[src/rtl/sched_pkg.sv]
// ---------------------------------------------------------------------------
// sched_pkg
// Shared definitions for the sched_pool machine scheduler:
//   - task_id_t : task identifier for the default task count (0 = idle,
//                 type index i is carried as id i+1)
//   - IDLE_ID   : identifier of an unoccupied machine
//   - tap_index : which phase-counter bit machine m samples on every tick
// ---------------------------------------------------------------------------
package sched_pkg;

    localparam int NT_DEFAULT = 2;

    typedef logic [$clog2(NT_DEFAULT + 1)-1:0] task_id_t;

    localparam task_id_t IDLE_ID = '0;

    // Each machine looks at a different bit of its own phase counter so
    // that machines started together do not all choose the same job length.
    function automatic int unsigned tap_index(input int unsigned m,
                                              input int unsigned phaseW);
        return (3 * m) % phaseW;
    endfunction

endpackage

[src/rtl/sched_phase_counter.sv]
// ---------------------------------------------------------------------------
// sched_phase_counter
// Free-running-on-demand phase counter owned by one machine. It advances by
// one (wrapping to 0 after PHASE_MAX) on every cycle its update flag is
// high, and exposes one selected bit that picks the short or long job.
//
// Ports:
//   clk    in   clock, rising edge
//   rst_n  in   asynchronous active-low reset
//   update in   advance the counter on this edge
//   tap    in   index of the bit presented on outbit
//   outbit out  phase[tap]
// ---------------------------------------------------------------------------
module sched_phase_counter
    import sched_pkg::*;
#(
    parameter int PHASE_W   = 10,
    parameter int PHASE_MAX = 64
) (
    input  logic                                           clk,
    input  logic                                           rst_n,
    input  logic                                           update,
    input  logic [((PHASE_W > 1) ? $clog2(PHASE_W) : 1)-1:0] tap,
    output logic                                           outbit
);

    logic [PHASE_W-1:0] phase_q, phase_d;

    // Next phase: hold, or step with wrap once PHASE_MAX has been reached.
    always_comb begin
        phase_d = phase_q;
        if (update) begin
            if (phase_q < PHASE_W'(PHASE_MAX)) begin
                phase_d = phase_q + 1'b1;
            end else begin
                phase_d = '0;
            end
        end
    end

    // Phase register.
    always_ff @(posedge clk or negedge rst_n) begin
        if (!rst_n) begin
            phase_q <= '0;
        end else begin
            phase_q <= phase_d;
        end
    end

    assign outbit = phase_q[tap];

endmodule

[src/rtl/sched_pool.sv]
// ---------------------------------------------------------------------------
// sched_pool
// Dispatches NT sporadic task types onto NM machines. The controller picks
// the target machine through controllable_sel; the environment drives task
// arrivals (start) and call completions (tick). Only one event is accepted
// per cycle. Each job lasts NB_SHORT+1 or NB_LONG+1 ticks depending on a
// bit of the machine's phase counter, re-sampled on every tick. error is a
// sticky losing flag for the controller.
//
// Optional feature, enabled by defining SCHED_QUEUE_EN: arrivals with no
// machine selected are parked in a QD-entry FIFO and later dispatched onto
// an idle selected machine, instead of raising error immediately.
//
// Ports:
//   clk              in   clock, rising edge
//   rst_n            in   asynchronous active-low reset
//   controllable_sel in   machine selection, lowest set index wins
//   start            in   task arrivals, lowest index has priority
//   tick             in   external call completed
//   error            out  sticky loss flag
//   _rt_start        out  accepted arrival (one-hot or zero)
//   _rt_tick         out  accepted tick
//   busy             out  per-machine occupancy
//   q_level          out  pending FIFO occupancy (0 without SCHED_QUEUE_EN)
// ---------------------------------------------------------------------------
module sched_pool
    import sched_pkg::*;
#(
    parameter int NM        = 3,
    parameter int NT        = 2,
    parameter int NB_SHORT  = 1,
    parameter int NB_LONG   = 2,
    parameter int PHASE_W   = 10,
    parameter int PHASE_MAX = 64,
    parameter int QD        = 2
) (
    input  logic                      clk,
    input  logic                      rst_n,
    input  logic [NM-1:0]             controllable_sel,
    input  logic [NT-1:0]             start,
    input  logic                      tick,
    output logic                      error,
    output logic [NT-1:0]             _rt_start,
    output logic                      _rt_tick,
    output logic [NM-1:0]             busy,
    output logic [$clog2(QD+1)-1:0]   q_level
);

    localparam int IdW   = $clog2(NT + 1);
    localparam int NbMax = (NB_LONG > NB_SHORT) ? NB_LONG : NB_SHORT;
    localparam int CntW  = (NbMax > 0) ? $clog2(NbMax + 1) : 1;
    localparam int QlW   = $clog2(QD + 1);
    localparam int TapW  = (PHASE_W > 1) ? $clog2(PHASE_W) : 1;

    localparam logic [CntW-1:0] ShortThr = CntW'(NB_SHORT);
    localparam logic [CntW-1:0] LongThr  = CntW'(NB_LONG);
    localparam logic [IdW-1:0]  IdleId   = IdW'(IDLE_ID);

    logic [IdW-1:0]  occ_q [NM];
    logic [IdW-1:0]  occ_d [NM];
    logic [CntW-1:0] cnt_q [NM];
    logic [CntW-1:0] cnt_d [NM];
    logic [NM-1:0]   update_q, update_d;
    logic            notfirst_q;
    logic            error_q, error_d;

    logic [NT-1:0]   rtStart;
    logic            rtTick;
    logic [IdW-1:0]  startId;
    logic            startFound;
    logic [NM-1:0]   selOneHot;
    logic [NM-1:0]   tapBit;

`ifdef SCHED_QUEUE_EN
    localparam int PtrW = (QD > 1) ? $clog2(QD) : 1;

    logic [IdW-1:0]  fifo_q [QD];
    logic [PtrW-1:0] rdPtr_q, rdPtr_d, wrPtr_q, wrPtr_d;
    logic [QlW-1:0]  count_q, count_d;
    logic            push, pop;

    function automatic logic [PtrW-1:0] ptrNext(input logic [PtrW-1:0] p);
        return (p == PtrW'(QD - 1)) ? '0 : p + 1'b1;
    endfunction
`endif

    // Event gating: the lowest pending arrival always blocks higher ones,
    // even when it is itself refused because of the first cycle or error.
    always_comb begin
        rtStart    = '0;
        startId    = IdleId;
        startFound = 1'b0;
        for (int i = 0; i < NT; i++) begin
            if (start[i] && !startFound) begin
                startFound = 1'b1;
                if (notfirst_q && !error_q) begin
                    rtStart[i] = 1'b1;
                    startId    = IdW'(i + 1);
                end
            end
        end
    end

    assign rtTick    = notfirst_q && !(|rtStart) && tick;
    assign selOneHot = controllable_sel & (~controllable_sel + NM'(1));

    for (genvar m = 0; m < NM; m++) begin : g_busy
        assign busy[m] = (occ_q[m] != IdleId);
    end

    for (genvar m = 0; m < NM; m++) begin : g_phase
        localparam int TapIdx = tap_index(m, PHASE_W);
        sched_phase_counter #(
            .PHASE_W   (PHASE_W),
            .PHASE_MAX (PHASE_MAX)
        ) u_phase (
            .clk    (clk),
            .rst_n  (rst_n),
            .update (update_q[m]),
            .tap    (TapW'(TapIdx)),
            .outbit (tapBit[m])
        );
    end

    // Next-state logic. Tick accounting and the busy-selection check both
    // look at pre-edge occupancy, so a machine finishing on this tick still
    // counts as busy for the error rule.
    always_comb begin
        for (int m = 0; m < NM; m++) begin
            occ_d[m] = occ_q[m];
            cnt_d[m] = cnt_q[m];
        end
        update_d = '0;
        error_d  = error_q;
`ifdef SCHED_QUEUE_EN
        push     = 1'b0;
        pop      = 1'b0;
        rdPtr_d  = rdPtr_q;
        wrPtr_d  = wrPtr_q;
        count_d  = count_q;
`endif

        if (notfirst_q && |(controllable_sel & busy)) begin
            error_d = 1'b1;
        end

        if (rtTick) begin
            for (int m = 0; m < NM; m++) begin
                if (busy[m]) begin
                    update_d[m] = 1'b1;
                    if (cnt_q[m] < (tapBit[m] ? ShortThr : LongThr)) begin
                        cnt_d[m] = cnt_q[m] + 1'b1;
                    end else begin
                        occ_d[m] = IdleId;
                        cnt_d[m] = '0;
                    end
                end
            end
        end

        if (|rtStart) begin
            if (|selOneHot) begin
                for (int m = 0; m < NM; m++) begin
                    if (selOneHot[m]) begin
                        occ_d[m] = startId;
                        cnt_d[m] = '0;
                    end
                end
            end else begin
`ifdef SCHED_QUEUE_EN
                if (count_q == QlW'(QD)) begin
                    error_d = 1'b1;
                end else begin
                    push    = 1'b1;
                    wrPtr_d = ptrNext(wrPtr_q);
                end
`else
                error_d = 1'b1;
`endif
            end
        end

`ifdef SCHED_QUEUE_EN
        // Dispatch a parked task onto the selected machine when it is idle.
        if (!(|rtStart) && (count_q != '0) && |(selOneHot & ~busy)) begin
            pop     = 1'b1;
            rdPtr_d = ptrNext(rdPtr_q);
            for (int m = 0; m < NM; m++) begin
                if (selOneHot[m]) begin
                    occ_d[m] = fifo_q[rdPtr_q];
                    cnt_d[m] = '0;
                end
            end
        end

        case ({push, pop})
            2'b10:   count_d = count_q + 1'b1;
            2'b01:   count_d = count_q - 1'b1;
            default: count_d = count_q;
        endcase
`endif
    end

    // State registers.
    always_ff @(posedge clk or negedge rst_n) begin
        if (!rst_n) begin
            for (int m = 0; m < NM; m++) begin
                occ_q[m] <= IdleId;
                cnt_q[m] <= '0;
            end
            update_q   <= '0;
            notfirst_q <= 1'b0;
            error_q    <= 1'b0;
        end else begin
            for (int m = 0; m < NM; m++) begin
                occ_q[m] <= occ_d[m];
                cnt_q[m] <= cnt_d[m];
            end
            update_q   <= update_d;
            notfirst_q <= 1'b1;
            error_q    <= error_d;
        end
    end

`ifdef SCHED_QUEUE_EN
    // FIFO pointers and occupancy.
    always_ff @(posedge clk or negedge rst_n) begin
        if (!rst_n) begin
            rdPtr_q <= '0;
            wrPtr_q <= '0;
            count_q <= '0;
        end else begin
            rdPtr_q <= rdPtr_d;
            wrPtr_q <= wrPtr_d;
            count_q <= count_d;
        end
    end

    // FIFO storage needs no reset; entries are only read once written.
    always_ff @(posedge clk) begin
        if (push) begin
            fifo_q[wrPtr_q] <= startId;
        end
    end

    assign q_level = count_q;
`else
    assign q_level = '0;
`endif

    assign error     = error_q;
    assign _rt_start = rtStart;
    assign _rt_tick  = rtTick;

endmodule
[config.mk]
export PLATFORM = ihp-sg13g2
export DESIGN_NAME = sched_pool
export DESIGN_NICKNAME = d
export VERILOG_FILES = /design/src/rtl/sched_pkg.sv /design/src/rtl/sched_phase_counter.sv /design/src/rtl/sched_pool.sv
export SDC_FILE = /design/constraint.sdc
export NUM_CORES = 1
export LEC_CHECK = 0
export BUFFER_PORTS_ARGS = -buffer_cell sg13g2_buf_4
export CAP_MARGIN = 40
export CORE_MARGIN = 35
export CORE_UTILIZATION = 45
export CTS_CLUSTER_SIZE = 5
export DETAILED_ROUTE_END_ITERATION = 16
export PLACE_DENSITY = 0.65
export SYNTH_ARGS = -nofsm -noshare
export SYNTH_HDL_FRONTEND = slang
export SYNTH_SLANG_ARGS = --single-unit
[constraint.sdc]
create_clock -name clk -period 1.8 [get_ports clk]
set_input_delay 0 -clock clk [delete_from_list [all_inputs] [get_ports clk]]
set_output_delay 0 -clock clk [all_outputs]
set_load 0.01 [all_outputs]
[ihp-sg13g2_excerpts/config.mk]
# Some lines of ihp-sg13g2/config.mk
# A value set with ?= is a default, which the design's own settings replace.
export DONT_USE_CELLS += \
sg13g2_lgcp_1 \
sg13g2_sighold \
sg13g2_slgcp_1 \
sg13g2_dfrbp_2
export CORE_MARGIN ?= 17.5
export PLACE_DENSITY ?= 0.65
export MIN_ROUTING_LAYER    ?= Metal2
export MAX_ROUTING_LAYER    ?= Metal5
[ihp-sg13g2_excerpts/tech.lef]
# Some lines of ihp-sg13g2/lef/sg13g2_tech.lef
LAYER Metal2
  TYPE ROUTING ;
  DIRECTION VERTICAL ;
  PITCH 0.48 ;
  WIDTH 0.20 ;
END Metal2
LAYER Metal3
  TYPE ROUTING ;
  DIRECTION HORIZONTAL ;
  PITCH 0.42 ;
  WIDTH 0.20 ;
END Metal3
LAYER Metal4
  TYPE ROUTING ;
  DIRECTION VERTICAL ;
  PITCH 0.48 ;
  WIDTH 0.20 ;
END Metal4
LAYER Metal5
  TYPE ROUTING ;
  DIRECTION HORIZONTAL ;
  PITCH 0.42 ;
  WIDTH 0.20 ;
END Metal5
# Some lines of ihp-sg13g2/lef/sg13g2_stdcell.lef
SITE CoreSite
  CLASS CORE ;
  SIZE 0.48 BY 3.78 ;
END CoreSite
[ihp-sg13g2_excerpts/setRC.tcl]
# Some lines of ihp-sg13g2/setRC.tcl
# Resistance in kohm and capacitance in pF, per um of wire. Final timing uses extracted values instead.
set_layer_rc -layer Metal2 -resistance 2.53519E-03 -capacitance 1.69121E-04
set_layer_rc -layer Metal3 -resistance 1.54329E-03 -capacitance 1.82832E-04
set_layer_rc -layer Metal4 -resistance 6.31424E-04 -capacitance 1.66454E-04
set_layer_rc -layer Metal5 -resistance 6.84051E-04 -capacitance 8.57431E-05
set_wire_rc -signal -resistance 2.07259E-03 -capacitance 1.73072E-04
set_wire_rc -clock -resistance 2.48603E-03 -capacitance 1.44812E-04
[ihp-sg13g2_excerpts/cells.lib]
/* An excerpt, not the whole library; the values are those that the flow read. It holds, for a
   selection of cell families, the type with the most instances after synthesis (run 1). It also
   covers part of the worst setup path after layout (run 1). Delay tables are given for some arcs of
   that path. Where several tables fit an arc's edges, the slowest sets its delay; tables that set
   no delay on this path are left out. Further tables are examples, with their first few index
   points only. Other cells, attributes and tables are omitted. */
/* ihp-sg13g2/lib/sg13g2_stdcell_typ_1p20V_25C.lib */
library (sg13g2_stdcell_typ_1p20V_25C) {
  delay_model : table_lookup;
  capacitive_load_unit (1,pf);
  leakage_power_unit : "1pW";
  time_unit : "1ns";
  voltage_unit : "1V";
  nom_temperature : 25;
  nom_voltage : 1.2;
  operating_conditions (sg13g2_stdcell_typ_1p20V_25C) {
    process : 1;
    temperature : 25;
    voltage : 1.2;
  }
  lu_table_template (TIMING_DELAY_7x7ds1) {
    variable_1 : input_net_transition;
    variable_2 : total_output_net_capacitance;
  }
  power_lut_template (passive_POWER_7x1ds1) {
    variable_1 : input_transition_time;
  }
  cell (sg13g2_a221oi_1) {
    area : 14.5152;
    pin (Y) {
      direction : "output";
      function : "!((A1*A2)+(B1*B2)+C1)";
      timing () {
        related_pin : "B1";
        timing_sense : negative_unate;
        timing_type : combinational;
        when : "(A1 * !A2 * B2 * !C1)";
        cell_rise (TIMING_DELAY_7x7ds1) {
          index_1 ("0.0186, 0.0966, 0.174, 0.3294, 0.6408, 1.263, 2.5074");
          index_2 ("0.001, 0.0234, 0.039, 0.0648, 0.108, 0.18, 0.3");
          values ( \
            "0.0954356, 0.296232, 0.433787, 0.660945, 1.04095, 1.67418, 2.72955", \
            "0.122105, 0.32595, 0.464102, 0.691878, 1.0722, 1.70558, 2.76193", \
            "0.141586, 0.351917, 0.490416, 0.718543, 1.0994, 1.73289, 2.78956", \
            "0.169938, 0.40228, 0.54362, 0.772564, 1.15366, 1.78748, 2.84372", \
            "0.207464, 0.48954, 0.64349, 0.881386, 1.26593, 1.90095, 2.95675", \
            "0.254606, 0.618826, 0.801697, 1.06937, 1.4767, 2.12261, 3.17955", \
            "0.323366, 0.80188, 1.03714, 1.36095, 1.83484, 2.5348, 3.6255" \
          );
        }
      }
    }
    pin (A1) {
      direction : "input";
      capacitance : 0.00296655;
      rise_capacitance : 0.00294125;
      fall_capacitance : 0.00299185;
    }
    pin (A2) {
      direction : "input";
      capacitance : 0.00300247;
      rise_capacitance : 0.00305076;
      fall_capacitance : 0.00295419;
    }
    pin (B1) {
      direction : "input";
      capacitance : 0.00292453;
      rise_capacitance : 0.00291621;
      fall_capacitance : 0.00293285;
    }
    pin (B2) {
      direction : "input";
      capacitance : 0.00302059;
      rise_capacitance : 0.00308525;
      fall_capacitance : 0.00295594;
    }
    pin (C1) {
      direction : "input";
      capacitance : 0.0028559;
      rise_capacitance : 0.00293337;
      fall_capacitance : 0.00277843;
    }
  }
  cell (sg13g2_buf_4) {
    area : 14.5152;
    pin (X) {
      direction : "output";
      function : "A";
      timing () {
        related_pin : "A";
        timing_sense : positive_unate;
        timing_type : combinational;
        cell_fall (TIMING_DELAY_7x7ds1) {
          index_1 ("0.0186, 0.0966, 0.174, 0.3294, 0.6408, 1.263, 2.5074");
          index_2 ("0.001, 0.0936, 0.156, 0.2592, 0.432, 0.72, 1.2");
          values ( \
            "0.0624446, 0.126646, 0.162059, 0.219971, 0.3164, 0.47678, 0.744084", \
            "0.0998451, 0.165055, 0.200625, 0.258456, 0.354944, 0.515315, 0.782426", \
            "0.124525, 0.191821, 0.227359, 0.285247, 0.381483, 0.541902, 0.809068", \
            "0.159644, 0.231784, 0.267445, 0.325087, 0.421314, 0.581694, 0.848629", \
            "0.206049, 0.287523, 0.324136, 0.381138, 0.476863, 0.636349, 0.903047", \
            "0.260422, 0.356317, 0.393672, 0.451581, 0.546171, 0.704788, 0.970741", \
            "0.316414, 0.433542, 0.476436, 0.536923, 0.632485, 0.792146, 1.05667" \
          );
        }
      }
    }
    pin (A) {
      direction : "input";
      capacitance : 0.00370215;
      rise_capacitance : 0.0038592;
      fall_capacitance : 0.00354511;
    }
  }
  cell (sg13g2_dfrbpq_1) {
    area : 48.9888;
    cell_leakage_power : 510.516;
    pin (Q) {
      direction : "output";
      function : "IQ";
    }
    pin (CLK) {
      direction : "input";
      capacitance : 0.00276968;
      rise_capacitance : 0.00296935;
      fall_capacitance : 0.00253673;
      internal_power () {
        rise_power (passive_POWER_7x1ds1) {
          index_1 ("0.0186, 0.0966");
          values ( \
            "0.0110468, 0.0106605" \
          );
        }
      }
    }
    pin (D) {
      direction : "input";
      capacitance : 0.00141962;
      rise_capacitance : 0.00140953;
      fall_capacitance : 0.00142972;
    }
    pin (RESET_B) {
      direction : "input";
      capacitance : 0.00508666;
      rise_capacitance : 0.00509659;
      fall_capacitance : 0.00507838;
    }
    ff (IQ,IQN) {
      clear : "RESET_B'";
      clocked_on : "CLK";
      next_state : "D";
    }
  }
  cell (sg13g2_nand2_1) {
    area : 7.2576;
    cell_leakage_power : 81.2456;
    pin (Y) {
      direction : "output";
      function : "!(A*B)";
    }
    pin (A) {
      direction : "input";
      capacitance : 0.00288593;
      rise_capacitance : 0.00292764;
      fall_capacitance : 0.00284422;
    }
    pin (B) {
      direction : "input";
      capacitance : 0.00297812;
      rise_capacitance : 0.00309603;
      fall_capacitance : 0.0028602;
    }
  }
  cell (sg13g2_o21ai_1) {
    area : 9.072;
    cell_leakage_power : 126.64;
    pin (Y) {
      direction : "output";
      function : "!((A1+A2)*B1)";
    }
    pin (A1) {
      direction : "input";
      capacitance : 0.00337155;
      rise_capacitance : 0.00346418;
      fall_capacitance : 0.00327892;
    }
    pin (A2) {
      direction : "input";
      capacitance : 0.0033406;
      rise_capacitance : 0.00352754;
      fall_capacitance : 0.00315366;
    }
    pin (B1) {
      direction : "input";
      capacitance : 0.00320963;
      rise_capacitance : 0.00329962;
      fall_capacitance : 0.00311964;
    }
  }
}
The excerpt's cells in the synthesized netlist (run 1)
- instances and area (cell ; number ; area of all instances (sq um)):
    dfrbpq_1 ; 38 ; 1861.6
    nand2_1 ; 29 ; 210.5
    o21ai_1 ; 24 ; 217.7
    a221oi_1 ; 5 ; 72.6
    buf_4 ; 1 ; 14.5
    types not in the excerpt (19) ; 119 ; 1113.9
    all cells ; 216 ; 3490.8

Slew, load and delay along the final worst setup path (run 1)
With extracted wires. A load is pins plus wire; the timer also models wire resistance, so a delay can differ from the table's value at that load.
- path type: in2reg
- arrival at the input port: 0.0000 ns
- arc by arc (cell ; timing arc ; edges ; wire delay to the input (ns) ; slew at the input (ns) ; fanout ; output load (pF) ; cell delay (ns) ; output arrival (ns)):
    dlygate4sd3_1 ; A -> X ; fall -> fall ; 0.0000 ; 0.0001 ; 1 ; 0.0054 ; 0.3638 ; 0.3639
    buf_4 ; A -> X ; fall -> fall ; 0.0001 ; 0.0433 ; 5 ; 0.0196 ; 0.0872 ; 0.4511
    or2_1 ; A -> X ; fall -> fall ; 0.0003 ; 0.0297 ; 7 ; 0.0304 ; 0.1778 ; 0.6292
    a221oi_1 ; B1 -> Y ; fall -> rise ; 0.0001 ; 0.1054 ; 5 ; 0.0192 ; 0.2908 ; 0.9200
    nand3_1 ; B -> Y ; rise -> fall ; 0.0002 ; 0.2961 ; 1 ; 0.0048 ; 0.1453 ; 1.0655
    a22oi_1 ; B1 -> Y ; fall -> rise ; 0.0000 ; 0.0966 ; 1 ; 0.0046 ; 0.1094 ; 1.1750
- arrival time: 1.1750 ns
- data required time: 1.8873 ns
- path slack: 0.7123 ns

==> results of run 1 <==
path summary, 6_finish.rpt:
kind | start | to | cells past startpoint
hold / removal | start[1] | occ_q[1] | 3
setup / recovery | start[0] | cnt_q[5] | 6
min in group asynchronous | rst_n | error | 2
setup reg to reg | notfirst_q | occ_q[1] | 3
max in group asynchronous | rst_n | g_phase[1].u_phase.phase_q[1] | 4
hold reg to reg | g_phase[0].u_phase.phase_q[5] | g_phase[0].u_phase.phase_q[5] | 2
metal layers:
layer | GRT usage, % | wire [um]
Metal5 | 0 | 0
Metal4 | 0 | 91
Metal3 | 5.43 | 2650
Metal2 | 7.78 | 2770
power groups by stage:
stage / sequential (uW) / combinational, uW / clock [uW]
final: 1490 / 420 / 379
after global routing: 1510 / 476 / 423
after CTS: 1490 / 420 / 390
after detailed placement: 1500 / 417 / 0
after global placement: 1510 / 410 / 0
after floorplan: 1480 / 308 / 0
final cells by class:
type,instances,area [um^2]
Clock inverter,2,10.9
Clock buffer,9,131
Timing Repair Buffer,25,301
Fill cell,402,3400
Inverter,19,103
Multi-Input combinational cell,153,1480
Sequential cell,38,1860
Tie cell,3,21.8
kinds of logic after synthesis:
| family | count (synthesis) |
|---|---|
| multiplexers | 5 |
| AND/OR/NAND/NOR | 93 |
| other | 2 |
| flip-flops | 38 |
| AO/OA/AOI/OAI | 55 |
| buffers and inverters | 23 |
sequential cells by signal (all words and copies together), names as in the netlist:
name                     count
notfirst_q                   1
cnt_q                        6
error                        1
update_q                     3
g_phase.u_phase.phase_q     21
occ_q                        6
synth_stat cells (all sizes together):
library cell	instances
a21o	8
a21oi	15
a221oi	5
a22oi	3
and2	2
and3	1
and4	3
buf	4
dfrbpq	38
inv	19
mux2	5
nand2	29
nand2b	9
nand3	8
nand3b	6
nand4	6
nor2	11
nor2b	6
nor3	10
o21ai	24
or2	2
tiehi	1
tielo	1
critical path, delay by kind of cell:
family,cells,cell delay [ns]
compound gates,2,0.40
buf+inv,2,0.45
simple gates,2,0.33
per-stage QoR:
stage | cells | hold slack, ns
finish | 249 | 0.0186
detailed placement | 236 | 0.198
floorplan | 217 | 0.0906
global placement | 236 | 0.191
CTS | 249 | 0.00921
global route | 249 | 0.0164
==> impl_metrics.ini, run 1 <==
[outcome]
outcome = finished clean

[yosys]
yosysTopAreaCellShare_pct = 53.3
synth_comb_area_leader = simple AND/OR/NAND/NOR gates
synth_compound_area_share_pct = 16.1
ys_types = 24
ys_ff_latch = 38
synthMuxAreaShare_pct = 2.60
synth-xor-area-share_pct = 0
synth-simple-area-share_pct = 23.6
syn_avg_cell_area_um2 = 16.2
synth_area_leader_cell = dfrbpq_1
syn_inst = 216
ys_top_cells_by_area = dfrbpq_1 (53%), o21ai_1 (6.2%), nand2_1 (6.0%)
ys_seq_area_share_pct = 53.3
yosys_warnings = 1
synth_area_um2 = 3490

[sta]
drv_fanout = 0
finalHoldViolations = 0
worst_pin_slew_ns = 0.309
clock.fmax_mhz = 919
relSlewSlack_pct = 87.7
fin_crit_sh_pct = 60.4
setup_viol = 0
min_period_ns = 1.09
fin_skew_ns = 0.00603
finalWorstSetupSlack_ns = 0.712
final-max-slew-violation-count = 0
rsz0062_at_grt = no
setup_tns_ns = 0

[setup_path]
critPathArrivalTime_ns = 1.17
path_max_fanout = 7
slowest_stage = dlygate4sd3_1
crit_path_start_kind = primary input
slowest_delay_ns = 0.36
crit_path_end_kind = flop
cp.required_ns = 1.89
path_class = in2reg
path_cells = dlygate4sd3_1, buf_4, or2_1, a221oi_1, nand3_1, a22oi_1
rrSetupSlack_ns = 0.74

[cts]
cts_setup_buffers = 0
clock_latency_ns = 0.22
root_buffer = buf_4
cts_hold_buf = 2
cts_buffers = 9
clk_pin_slew_ns = 0.04
clockBufferDepth = 2
clock-sinks = 38
htreeDepth = 3
cts_tree = built
cts_resized = 0

[detailed_routing]
ant_nets = 0
drcViolationCount = 0
via_per_inst = 6.37
wl_per_cell_um = 22.1
firstDrtPassIters = 4
drtIter0Drc = 81
wl_um = 5510
vias = 1586

[min_path]
min_path_type = in2reg

[pwr]
power.share.sequential_pct = 65.1
finalPower_uw = 2290
power_frac_clock_pct = 16.5
ir_worst_vdd_uv = 4920
switching_share_pct = 22.9
pwr-share-comb_pct = 18.3
p_switching_uw = 525
leakagePower_uw = 0.234
p_int_uw = 1770
powerDensity_nw_per_um2 = 587

[grt]
grt_max_degree = 9
grt_usage_pct = 3.24
grt_pass1_vias = 1526
overflow = 0
antenna_found_initial = 0
grt_pass1_wl_um = 9030

[flow_run]
cap_violations = 0

[die]
dieHeight_um = 158
die-area_um2 = 25000
nWellTaps = 0
start_util_pct = 47.8
std_cell_rows = 22
coreArea_um2 = 7300
dieWidth_um = 158
io_pins = 17

[placed_design]
port_buffers = 14
gp_congestion = 0.498
place_ws_ns = 0.765
placed_cell_area_um2 = 3730
dp_hpwl_um = 4200

[cells_and_area]
syn_to_final_growth_pct = 11.9
nets = 257
final_common_cell = dfrbpq_1
utilization_pct = 53.5
drive_gt1_share_pct = 9.24
mostFrequentLayoutCells = dfrbpq_1 (38), nand2_1 (29), o21ai_1 (24)
antenna_cells = 0
design_area_um2 = 3900
(Power assumes the default switching activity.)
==> run 2: changes to the inputs <==
ABC_AREA = 1   (was not set)
PLACE_DENSITY = 0.66   (was 0.65)
clock period = 1.1 ns   (was 1.8 ns; I/O delays follow)
==> impl_metrics.ini, run 2 <==
[die]
nWellTaps = 0
std_cell_rows = 22
io_pins = 17
coreArea_um2 = 7220
dieHeight_um = 157
dieWidth_um = 157
start_util_pct = 47.4
die-area_um2 = 24700

[sta]
clock.fmax_mhz = 1010
final-max-slew-violation-count = 0
setup_tns_ns = 0
min_period_ns = 0.987
hold_ws_ns = 0.0373
setup_viol = 0
drv_fanout = 0
fin_crit_sh_pct = 89.7
finalWorstSetupSlack_ns = 0.113
rsz0062_at_grt = no
finalHoldViolations = 0
worst_pin_slew_ns = 0.361
fin_skew_ns = 0.00305
relSlewSlack_pct = 85.6

[yosys]
synth_area_leader_cell = dfrbpq_1
synth_area_um2 = 3420
syn_inst = 236
syn_avg_cell_area_um2 = 14.5
yosys_warnings = 1
ys_ff_latch = 38
ys_types = 22
ys_seq_area_share_pct = 54.4
yosysMostFrequentCell = nand2_1
ys_top_cells_by_area = dfrbpq_1 (54%), nand2_1 (11%), nor2_1 (7.8%)
yosysTopAreaCellShare_pct = 54.4
synth_commonest_cells = nand2_1 (51), dfrbpq_1 (38), nor2_1 (37)
ys.flop_type = dfrbpq_1

[flow_run]
cap_violations = 0

[cts]
cts_tree = built
cts_hold_buf = 2
htreeDepth = 3
cts_setup_buffers = 0
cts_resized = 0
clock_latency_ns = 0.22
clk_pin_slew_ns = 0.04
clockBufferDepth = 2
root_buffer = buf_4
clock-sinks = 38
cts_buffers = 9

[detailed_routing]
wl_um = 5200
firstDrtPassIters = 4
drtIter0Drc = 77
via_per_inst = 5.61
wl_per_cell_um = 19.4
ant_nets = 0
drcViolationCount = 0
wl_metal4_um = 105
wl_metal2_um = 2570
route.metal3.wl_um = 2530
vias = 1503

[outcome]
outcome = finished clean

[cells_and_area]
fillCellCount = 409
final_common_cell = nand2_1
seqCellArea_um2 = 1860
antenna_cells = 0
largest_register = g_phase.u_phase.phase_q
largest_register_ffs = 21
syn_to_final_growth_pct = 12.1
utilization_pct = 53.1
largestRegisters = g_phase.u_phase.phase_q x21, cnt_q x6, occ_q x6
multiInputGateArea_um2 = 1320
mostFrequentLayoutCells = nand2_1 (51), dfrbpq_1 (38), inv_1 (37), nor2_1 (37), buf_4 (23)
nets = 276
drive_gt1_share_pct = 10.1
design_area_um2 = 3840

[setup_path]
rrSetupSlack_ns = 0.11
r2r_end = occ_q[0]
reg2reg_from = error
cp.required_ns = 1.21
slowest_delay_ns = 0.25
slowest_stage = nand3_1
path_max_fanout = 7
crit_path_end_kind = flop
crit_path_start_kind = flop
critPathArrivalTime_ns = 1.10
path_cells = inv_4, nand2_2, a21oi_2, nand3_1, nand2b_1, nand2_1
rr_worst_depth = 6
path_class = reg2reg

[min_path]
min_from = controllable_sel[2]
worstHoldEndpoint = error
min_path_type = in2reg
holdPathStages = 3

[placed_design]
placed_cell_area_um2 = 3660
gp_congestion = 0.507
place_ws_ns = 0.137
port_buffers = 14
dp_hpwl_um = 4010

[grt]
overflow = 0
grt_max_degree = 9
antenna_found_initial = 0
grt_pass1_vias = 1574
grt_usage_pct = 3.19
grt_pass1_wl_um = 8660

[pwr]
ir_worst_vdd_uv = 8610
powerDensity_nw_per_um2 = 845
leakagePower_uw = 0.230
-- run 2: cell count changes after synthesis, moves of 7 or more --
cell and delta:
nor2_1 +26, nand2_1 +22, inv_1 +16, o21ai_1 -15, nand3_1 +12, a21o_1 -8, nand2b_1 -7
-- run 2: final cells by class --
class	count	share of cell area, %
Clock buffer	9	3.40
Inverter	36	5.25
Clock inverter	2	0.284
Tie cell	3	0.567
Sequential cell	38	48.5
Multi-Input combinational cell	157	34.5
Timing Repair Buffer	23	7.47
-- run 2: layer usage --
| metal | track usage [%] | up-vias | share of wire (%) |
|---|---|---|---|
| Metal5 | 0 | - | 0 |
| Metal4 | 0 | 0 | 2.0 |
| Metal3 | 5.48 | 22 | 49 |
| Metal2 | 7.47 | 639 | 49 |
| Metal1 | - | 842 | - |
-- run 2: power by group --
part	internal, uW	switching [uW]	total (uW)
logic	148	197	344
registers	2190	91.8	2280
clock network	305	307	612
-- run 2: worst max-delay path by stage --
stage | start | end | cells after the start | slack [ns]
after CTS | error | occ_q[1] | 6 | 0.12
after global routing | notfirst_q | occ_q[1] | 5 | 0.01
after global placement | error | occ_q[1] | 6 | 0.18
after floorplan | error | occ_q[1] | 6 | 0.23
after detailed placement | error | occ_q[1] | 6 | 0.14
final | error | occ_q[0] | 6 | 0.11
-- run 2: kinds of logic (layout without fill, tap and decap cells) --
kind of cell    count (synthesis)  after routing  synth area share, %
buf+inv                        39             70                 6.52
flops                          38             38                 54.4
compound gates                 22             22                 6.31
simple gates                  135            135                 32.4
other cells                     2              3                0.424
-- run 2: worst max-delay path, delay by kind of cell, from the launching register on --
| kind | cells | cell delay [ns] |
|---|---|---|
| flip-flops | 1 | 0.21 |
| AND/OR/NAND/NOR | 4 | 0.49 |
| buffers and inverters | 1 | 0.03 |
| AO/OA/AOI/OAI | 1 | 0.14 |
-- run 2: through the flow --
stage	cells	total power (uW)
final	268	3240
after global routing	268	3390
after CTS	268	3270
after detailed placement	255	2650
after global placement	255	2640
after floorplan	237	2540
==> run 3: changes to the inputs <==
--- a/config.mk
+++ b/config.mk
@@ -15,2 +15,3 @@
 export PLACE_DENSITY = 0.66
+export SETUP_SLACK_MARGIN = 0.4
 export SYNTH_ARGS = -nofsm -noshare
--- a/constraint.sdc
+++ b/constraint.sdc
@@ -3,2 +3,2 @@
 set_output_delay 0 -clock clk [all_outputs]
-set_load 0.01 [all_outputs]
+set_load 0.005 [all_outputs]
==> impl_metrics.ini, run 3 (synthesis gave the netlist of run 2 again) <==
[grt]
grt_max_degree = 9
grt_pass1_vias = 1551
overflow = 0
grt_pass1_wl_um = 8960
grt_usage_pct = 3.24
antenna_found_initial = 0

[sta]
setup_viol = 0
final-max-slew-violation-count = 0
worst_pin_slew_ns = 0.228
finalHoldViolations = 0
relSlewSlack_pct = 90.9
rsz0062_at_grt = yes
min_period_ns = 0.889
clock.fmax_mhz = 1130
fin_skew_ns = 0.00337
fin_crit_sh_pct = 80.8
setup_tns_ns = 0
drv_fanout = 0

[flow_run]
cap_violations = 0

[detailed_routing]
wl_metal2_um = 3390
via_per_inst = 5.29
drtIter0Drc = 88
drcViolationCount = 0
route.metal3.wl_um = 2470
wl_per_cell_um = 19.8
wl_um = 5930
vias = 1588
wl_metal4_um = 74
firstDrtPassIters = 4
ant_nets = 0

[min_path]
holdPathStages = 3
min_from = controllable_sel[2]
min_path_type = in2reg

[pwr]
powerDensity_nw_per_um2 = 808
leakagePower_uw = 0.202
ir_worst_vdd_uv = 5530

[cells_and_area]
drive_gt1_share_pct = 27.0
utilization_pct = 59.0
fillCellCount = 413
nets = 303
mostFrequentLayoutCells = nand2_1 (36), inv_1 (32), nor2_1 (30), buf_1 (30), dfrbpq_1 (29)
syn_to_final_growth_pct = 24.4
largestRegisters = g_phase.u_phase.phase_q x21, cnt_q x6, occ_q x6
largest_register = g_phase.u_phase.phase_q
final_common_cell = nand2_1
fin_cells = 300
antenna_cells = 0
seqCellArea_um2 = 1880
multiInputGateArea_um2 = 1460
largest_register_ffs = 21

[setup_path]
crit_buf_inv = 2
critPathArrivalTime_ns = 1.00
crit_path_end_kind = flop
crit_path_start_kind = flop
path_max_fanout = 6
cp_num_cells = 8
crit_start = error
reg2reg_from = error
crit_path_frequent_cell = nand2_2
path_class = reg2reg
cp.required_ns = 1.21
slowest_stage = dfrbpq_2
cp_top_family = simple AND/OR/NAND/NOR gates
slowest_delay_ns = 0.20
path_cells = inv_4, nand2_2, a21oi_2, nor2_2, buf_2, nand2_2, nand2_2, nand2_2
rr_worst_depth = 8

[die]
dieWidth_um = 157
dieHeight_um = 157
nWellTaps = 0
start_util_pct = 47.4
std_cell_rows = 22
coreArea_um2 = 7220
io_pins = 17
die-area_um2 = 24700

[placed_design]
dp_hpwl_um = 4080
dp_cells = 254
port_buffers = 14
gp_congestion = 0.501

[cts]
cts_buffers = 9
root_buffer = buf_4
clockBufferDepth = 2
clk_pin_slew_ns = 0.04
cts_tree = built
clock_latency_ns = 0.22
clock-sinks = 38
htreeDepth = 3

[outcome]
outcome = finished clean
## run 3: power breakdown
| part | total, uW | internal, uW | switching, uW |
|---|---|---|---|
| sequential | 2290 | 2210 | 84.3 |
| clock | 676 | 356 | 320 |
| combinational | 475 | 211 | 264 |
| total | 3440 | 2770 | 669 |
## run 3: worst paths after layout
check / to / slack (ns)
min in group asynchronous: notfirst_q / 0.36
min reg2reg: occ_q[1] / 0.30
max: occ_q[2] / 0.21
max reg2reg: occ_q[2] / 0.21
max in group asynchronous: g_phase[0].u_phase.phase_q[5] / 0.44
min: error / 0.04
## run 3: metal layers
layer   up-vias  global-route usage, %  part of all wire [%]
Metal2      668                   8.14                    57
Metal4        0                      0                   1.2
Metal3       20                   5.14                    42
Metal1      900                      -                     -
Metal5        -                      0                     0
## run 3: what timing repair did
item / 4_1_cts / 5_1_grt
pin swaps: 12 / 10
hold buffers: 2 / 0
endpoints found under the hold margin: 4 / 0
setup buffers: 19 / 9
gates resized for setup: 26 / 22
endpoints found under the setup margin: 34 / 38
## run 3: metrics by stage
| stage | instance area [um^2] | power, uW | worst slack (ns) | hold WS (ns) |
|---|---|---|---|---|
| global placement | 3660 | 2640 | 0.190 | 0.190 |
| finish | 4260 | 3440 | 0.211 | 0.0385 |
| floorplan | 3440 | 2540 | 0.259 | 0.0469 |
| global route | 4260 | 3580 | 0.140 | 0.0391 |
| CTS | 4120 | 3400 | 0.234 | 0.0222 |
| detailed placement | 3660 | 2650 | 0.142 | 0.195 |
## run 3: cell type report
class | instances | share of cell area, %
flip-flops and latches | 38 | 44.1
multi-input cells | 157 | 34.2
repair buffers | 50 | 12.1
inverters | 36 | 4.94
clock buffers | 14 | 3.92
tie cells | 3 | 0.511
clock inverters | 2 | 0.256
## run 3: worst reg2reg max path: cells and delay by family (launching register included)
| family | cells | stage delay (ns) |
|---|---|---|
| AND/OR/NAND/NOR | 5 | 0.31 |
| AO/OA/AOI/OAI | 1 | 0.14 |
| buffers and inverters | 2 | 0.13 |
| flip-flops | 1 | 0.20 |
